==> src/rtl/lpm_lookup_pipe.sv <==
`default_nettype none
// ============================================================================
// Module   : lpm_lookup_pipe
// Purpose  : Pipelined longest-prefix-match route table, 3-edge latency.
// Revision : 1.0 - initial release
// ============================================================================
module lpm_lookup_pipe #(
   parameter int WIDTH = 32,
   parameter int DEPTH = 8,
   parameter int IDXW  = 3,
   parameter int IFW   = 4,
   localparam int LENW = $clog2(WIDTH + 1)
) (
   input  logic             clk,
   input  logic             rst,
   input  logic             req_valid,
   output logic             req_ready,
   input  logic [WIDTH-1:0] req_key,
   output logic             res_valid,
   input  logic             res_ready,
   output logic             res_hit,
   output logic [WIDTH-1:0] res_prefix,
   output logic [LENW-1:0]  res_len,
   output logic [IFW-1:0]   res_if,
   output logic [IDXW-1:0]  res_idx,
   input  logic             wr_en,
   input  logic [IDXW-1:0]  wr_index,
   input  logic [WIDTH-1:0] wr_prefix,
   input  logic [WIDTH-1:0] wr_mask,
   input  logic [IFW-1:0]   wr_if,
   input  logic             wr_valid,
   input  logic             flush,
   output logic             wr_err
);

   function automatic logic [LENW-1:0] popcnt(input logic [WIDTH-1:0] v);
      logic [LENW-1:0] c;
      c = '0;
      for (int b = 0; b < WIDTH; b++) c = c + LENW'(v[b]);
      return c;
   endfunction

   function automatic logic [WIDTH-1:0] len_to_mask(input logic [LENW-1:0] l);
      logic [WIDTH-1:0] m;
      for (int b = 0; b < WIDTH; b++) m[b] = (int'(l) + b) >= WIDTH;
      return m;
   endfunction

   logic [DEPTH-1:0]            valid_q,  valid_d;
   logic [DEPTH-1:0][WIDTH-1:0] prefix_q, prefix_d;
   logic [DEPTH-1:0][WIDTH-1:0] mask_q,   mask_d;
   logic [DEPTH-1:0][IFW-1:0]   if_q,     if_d;
   logic                        wr_err_q, wr_err_d;

   logic                        s1_valid_q, s1_valid_d;
   logic [WIDTH-1:0]            s1_key_q,   s1_key_d;
   logic [DEPTH-1:0]            s1_match_q, s1_match_d;
   logic [DEPTH-1:0][LENW-1:0]  s1_len_q,   s1_len_d;
   logic [DEPTH-1:0][IFW-1:0]   s1_if_q,    s1_if_d;

   logic                        s2_valid_q, s2_valid_d;
   logic                        s2_hit_q,   s2_hit_d;
   logic [WIDTH-1:0]            s2_key_q,   s2_key_d;
   logic [LENW-1:0]             s2_len_q,   s2_len_d;
   logic [IFW-1:0]              s2_if_q,    s2_if_d;
   logic [IDXW-1:0]             s2_idx_q,   s2_idx_d;

   logic                        res_valid_q,  res_valid_d;
   logic                        res_hit_q,    res_hit_d;
   logic [WIDTH-1:0]            res_prefix_q, res_prefix_d;
   logic [LENW-1:0]             res_len_q,    res_len_d;
   logic [IFW-1:0]              res_if_q,     res_if_d;
   logic [IDXW-1:0]             res_idx_q,    res_idx_d;

   logic                        stall;
   logic                        accept;
   logic [WIDTH-1:0]            wr_inv;
   logic                        wr_ok;

   always_comb begin
      stall     = res_valid_q && !res_ready;
      req_ready = !stall;
      accept    = req_valid && !stall;

      // A mask 1..10..0 inverts to 0..01..1, which has no carry overlap with itself + 1.
      wr_inv = ~wr_mask;
      wr_ok  = wr_en && ((wr_inv & (wr_inv + WIDTH'(1))) == '0)
               && (32'(wr_index) < DEPTH);
      wr_err_d = wr_en && !wr_ok;

      valid_d  = flush ? '0 : valid_q;
      prefix_d = prefix_q;
      mask_d   = mask_q;
      if_d     = if_q;
      for (int i = 0; i < DEPTH; i++) begin
         if (wr_ok && (wr_index == IDXW'(i))) begin
            valid_d[i]  = wr_valid;
            prefix_d[i] = wr_prefix & wr_mask;
            mask_d[i]   = wr_mask;
            if_d[i]     = wr_if;
         end
      end

      s1_valid_d = s1_valid_q;
      s1_key_d   = s1_key_q;
      s1_match_d = s1_match_q;
      s1_len_d   = s1_len_q;
      s1_if_d    = s1_if_q;
      s2_valid_d = s2_valid_q;
      s2_hit_d   = s2_hit_q;
      s2_key_d   = s2_key_q;
      s2_len_d   = s2_len_q;
      s2_if_d    = s2_if_q;
      s2_idx_d   = s2_idx_q;
      res_valid_d  = res_valid_q;
      res_hit_d    = res_hit_q;
      res_prefix_d = res_prefix_q;
      res_len_d    = res_len_q;
      res_if_d     = res_if_q;
      res_idx_d    = res_idx_q;

      if (!stall) begin
         // Interface indices are captured here so later writes cannot leak in.
         s1_valid_d = accept;
         s1_key_d   = req_key;
         for (int i = 0; i < DEPTH; i++) begin
            s1_match_d[i] = valid_q[i] && ((req_key & mask_q[i]) == prefix_q[i]);
            s1_len_d[i]   = popcnt(mask_q[i]);
            s1_if_d[i]    = if_q[i];
         end

         // Ascending scan with >= lets the highest index win on equal length.
         s2_valid_d = s1_valid_q;
         s2_key_d   = s1_key_q;
         s2_hit_d   = 1'b0;
         s2_len_d   = '0;
         s2_if_d    = '0;
         s2_idx_d   = '0;
         for (int i = 0; i < DEPTH; i++) begin
            if (s1_match_q[i] && (!s2_hit_d || (s1_len_q[i] >= s2_len_d))) begin
               s2_hit_d = 1'b1;
               s2_len_d = s1_len_q[i];
               s2_if_d  = s1_if_q[i];
               s2_idx_d = IDXW'(i);
            end
         end

         // Stored prefixes are normalised, so key & winning mask reproduces them.
         res_valid_d  = s2_valid_q;
         res_hit_d    = s2_hit_q;
         res_prefix_d = s2_key_q & len_to_mask(s2_len_q);
         res_len_d    = s2_len_q;
         res_if_d     = s2_if_q;
         res_idx_d    = s2_idx_q;
      end
   end

   always_ff @(posedge clk or posedge rst) begin
      if (rst) begin
         valid_q      <= '0;
         prefix_q     <= '0;
         mask_q       <= '0;
         if_q         <= '0;
         wr_err_q     <= 1'b0;
         s1_valid_q   <= 1'b0;
         s1_key_q     <= '0;
         s1_match_q   <= '0;
         s1_len_q     <= '0;
         s1_if_q      <= '0;
         s2_valid_q   <= 1'b0;
         s2_hit_q     <= 1'b0;
         s2_key_q     <= '0;
         s2_len_q     <= '0;
         s2_if_q      <= '0;
         s2_idx_q     <= '0;
         res_valid_q  <= 1'b0;
         res_hit_q    <= 1'b0;
         res_prefix_q <= '0;
         res_len_q    <= '0;
         res_if_q     <= '0;
         res_idx_q    <= '0;
      end else begin
         valid_q      <= valid_d;
         prefix_q     <= prefix_d;
         mask_q       <= mask_d;
         if_q         <= if_d;
         wr_err_q     <= wr_err_d;
         s1_valid_q   <= s1_valid_d;
         s1_key_q     <= s1_key_d;
         s1_match_q   <= s1_match_d;
         s1_len_q     <= s1_len_d;
         s1_if_q      <= s1_if_d;
         s2_valid_q   <= s2_valid_d;
         s2_hit_q     <= s2_hit_d;
         s2_key_q     <= s2_key_d;
         s2_len_q     <= s2_len_d;
         s2_if_q      <= s2_if_d;
         s2_idx_q     <= s2_idx_d;
         res_valid_q  <= res_valid_d;
         res_hit_q    <= res_hit_d;
         res_prefix_q <= res_prefix_d;
         res_len_q    <= res_len_d;
         res_if_q     <= res_if_d;
         res_idx_q    <= res_idx_d;
      end
   end

   assign res_valid  = res_valid_q;
   assign res_hit    = res_hit_q;
   assign res_prefix = res_prefix_q;
   assign res_len    = res_len_q;
   assign res_if     = res_if_q;
   assign res_idx    = res_idx_q;
   assign wr_err     = wr_err_q;

endmodule
`default_nettype wire
==> config.mk <==
export PLATFORM = asap7
export DESIGN_NAME = lpm_lookup_pipe
export DESIGN_NICKNAME = d
export VERILOG_FILES = /design/src/rtl/lpm_lookup_pipe.sv
export SDC_FILE = /design/constraint.sdc
export NUM_CORES = 2
export LEC_CHECK = 0
export BUFFER_PORTS_ARGS = -buffer_cell BUFx2_ASAP7_75t_R
export CAP_MARGIN = 20
export CORE_UTILIZATION = 45
export CORNER = BC
export CTS_CLUSTER_DIAMETER = 8
export DETAILED_ROUTE_END_ITERATION = 10
export SKIP_CTS_REPAIR_TIMING = 1
export SYNTH_ARGS = -nofsm -noshare
export SYNTH_HDL_FRONTEND = slang
export SYNTH_SLANG_ARGS = --single-unit
export TNS_END_PERCENT = 5
==> constraint.sdc <==
# times in ps, capacitances in fF
create_clock -name clk -period 5260 [get_ports clk]
set_clock_uncertainty 10 [all_clocks]
set_input_delay 1578 -clock clk [delete_from_list [all_inputs] [get_ports clk]]
set_output_delay 1578 -clock clk [all_outputs]
set_load 2 [all_outputs]
==> reports/metrics.cfg <==
[run_status]
status=complete, but fails checks
violations=max-slew violations

[min_path]
hold_depth=1
min_from=if_q[22]
hold_path_class=reg2reg
min_to=s1_if_q[22]

[sta]
post-route-period-util_pct=62.5
slew_headroom_pct=-21.5
slew_violations=130
finalSetupTns_ps=0
worst_pin_slew_ps=389
timing.fmax_ghz=0.304
setup_viol=0
min_period_ps=3288
grt_setup_unrepaired=false
finalHoldViolations=0

[logic_synthesis]
async_flop_share_pct=100
yosys.area.top_type=DFFASRHQNx1
synth.area.top_cells=DFFASRHQNx1, OA21x2, NAND2x1, FAx1, INVx1
seq_area_frac_synth_pct=45.0
ys_top_cells_by_count=DFFASRHQNx1, INVx1, NAND2x1
synth_most_common_cell=DFFASRHQNx1
synth_top_area_share_pct=45.0
yosysWarnings=1
syn_avg_cell_area_um2=0.145
syn_inst=4467
synth_cell_types=46
ys_ff_latch=768
syn_area_um2=646
ys.flop_type=DFFASRHQNx1

[routing]
wl_um=18200
drc=0
viasPerCell=8.10
dr_total_vias=45500
drtIter0Drc=1342
wl_per_cell_um=3.23
drt.antenna.violating_nets=0
drt_first_pass_iters=6

[layout]
area_delta_synth_final_pct=10.7
fin_cells=5621
multiInputGateArea_um2=309
diodes=0
drive_gt1_share_pct=27.0
seq_area_um2=291
nNetsFinal=5534
n_fill_cell=7465

[die]
initial_core_util_pct=45.2
die_w_um=39.9
core_area_um2=1430
dieArea_um2=1590
boundaryPins=159
rows=140
die_h_um=39.9

[pwr]
power.leakage_nw=430
p_per_area_nw_per_um2=680
peakVddDrop_v=0.000578

[worst_setup_path]
cp_max_fo=30
path_common_cell=BUFx2
critPathMaxStageDelay_ps=33
crit-reg2reg-capture=s2_len_q[3]
start_kind=primary input
r2r-start=s1_match_q[0]
r2r_cells=28
cp_data_required_time_ps=3672
rrSetupSlack_ps=4184
crit_slowest_cell=INVx3
path_cells=BUFx2 -> NOR2x2 -> INVx3 -> BUFx2
critical_path_class=in2out
endpoint_kind=primary output
worstPathArrival_ps=1700

[placement]
routabilityCongestion=0.643
dpl.hpwl_um=13400
port_buffers=158
dpl.cell_count=5516

[global_route]
grt_max_degree=127
grt-ovfl-total=0
grt_usage_pct=13.3
grt_pass1_wl_um=25500
grt_pass1_vias=37200

[run]
drv_cap=0

[clocking]
cts_tree=done
cts.sinks=768
clk_path_buf_depth=3
insertion_delay_ps=86
htree_levels=2
cts-root-buf=BUFx8
clkSlewWorstSetupHoldPaths_ps=13
numCtsBuffers=57

==> sequential cells by signal, indices dropped and copies added, names as in the netlist, 6 cells and up <==
register,count
if_q,32
valid_q,8
mask_q,256
res_len,6
s2_key_q,32
res_prefix,32
s2_len_q,6
s1_match_q,8
prefix_q,256
s1_if_q,32
s1_key_q,32
s1_len_q,48
==> through the flow <==
step | util, % | hold WS [ps] | setup slack, ps | area (um2) | total power, mW
after floorplan | - | 25.6 | 2009 | 680 | 0.280
after global placement | 47.9 | 27.4 | 1976 | 686 | 0.276
after detailed placement | 47.9 | 27.2 | 1977 | 686 | 0.276
after CTS | 50.0 | 22.6 | 1976 | 716 | 0.487
after global routing | 50.0 | 24.3 | 1969 | 716 | 0.499
final | 50.0 | 23.5 | 1972 | 716 | 0.487
==> power by group <==
part / internal, mW / total, mW / switching (mW) / leakage, nW
clock: 0.111 / 0.215 / 0.103 / 23.9
combinational: 0.0241 / 0.0671 / 0.0427 / 309
sequential: 0.196 / 0.205 / 0.00885 / 96.3
total: 0.332 / 0.487 / 0.155 / 430
==> critical path, delay by kind of cell <==
| kind | cells | cell delay (ps) |
|---|---|---|
| buffers and inverters | 3 | 86 |
| AND/OR/NAND/NOR | 1 | 18 |
==> layout make-up <==
cell class	count	share of cell area, %
inverter	646	3.96
timing repair buffer	182	1.98
sequential	768	40.7
tie	768	4.69
clock buffer	64	2.64
multi-input combinational	2801	43.1
clock inverter	41	1.50
tap	351	1.43
==> worst max path at each step <==
| stage | from | endpoint | slack, ps | cells past startpoint |
|---|---|---|---|---|
| floorplan | res_ready | req_ready | 2009 | 4 |
| global placement | res_ready | req_ready | 1976 | 4 |
| detailed placement | res_ready | req_ready | 1977 | 4 |
| CTS | res_ready | req_ready | 1976 | 4 |
| global route | res_ready | req_ready | 1969 | 4 |
| finish | res_ready | req_ready | 1972 | 4 |
==> metal layers <==
| layer | vias to the layer above | GRT usage (%) | routed length [um] |
|---|---|---|---|
| M1 | 14900 | - | - |
| M2 | 26900 | 33.0 | 6620 |
| M3 | 3390 | 25.8 | 8580 |
| M4 | 306 | 5.07 | 2580 |
| M5 | 9 | 1.77 | 370 |
| M6 | 0 | 0 | 7 |
| M7 | - | 0 | 0 |
==> logic make-up after synthesis <==
kind of cell,count (synthesis),synth area share [%]
buf+inv,897,7.26
other cells,1,0.00677
xor+xnor,138,3.43
flops,768,45.0
compound gates,1213,20.4
fa+ha+maj,210,6.52
simple gates,1240,17.3
==> placed cells by master, fill, tap and decap left out, drive strengths merged, types with 8 or more instances in the layout <==
cell,instances
DFFASRHQN,768
TIEHI,768
INV,660
NAND2,624
OA21,617
BUF,246
AND2,211
AO21,210
FA,200
AOI21,152
XNOR2,128
NOR2,95
AND3,87
OR5,60
OR3,54
OAI21,48
OA211,44
OR4,42
AO33,38
OR2,31
CKINVDC,27
AND4,22
AO32,16
OA33,16
AO211,13
OAI22,12
AOI211,12
AOI22,11
MAJ,10
XOR2,10
AO221,9
AND5,8
(Power assumes the default switching activity.)
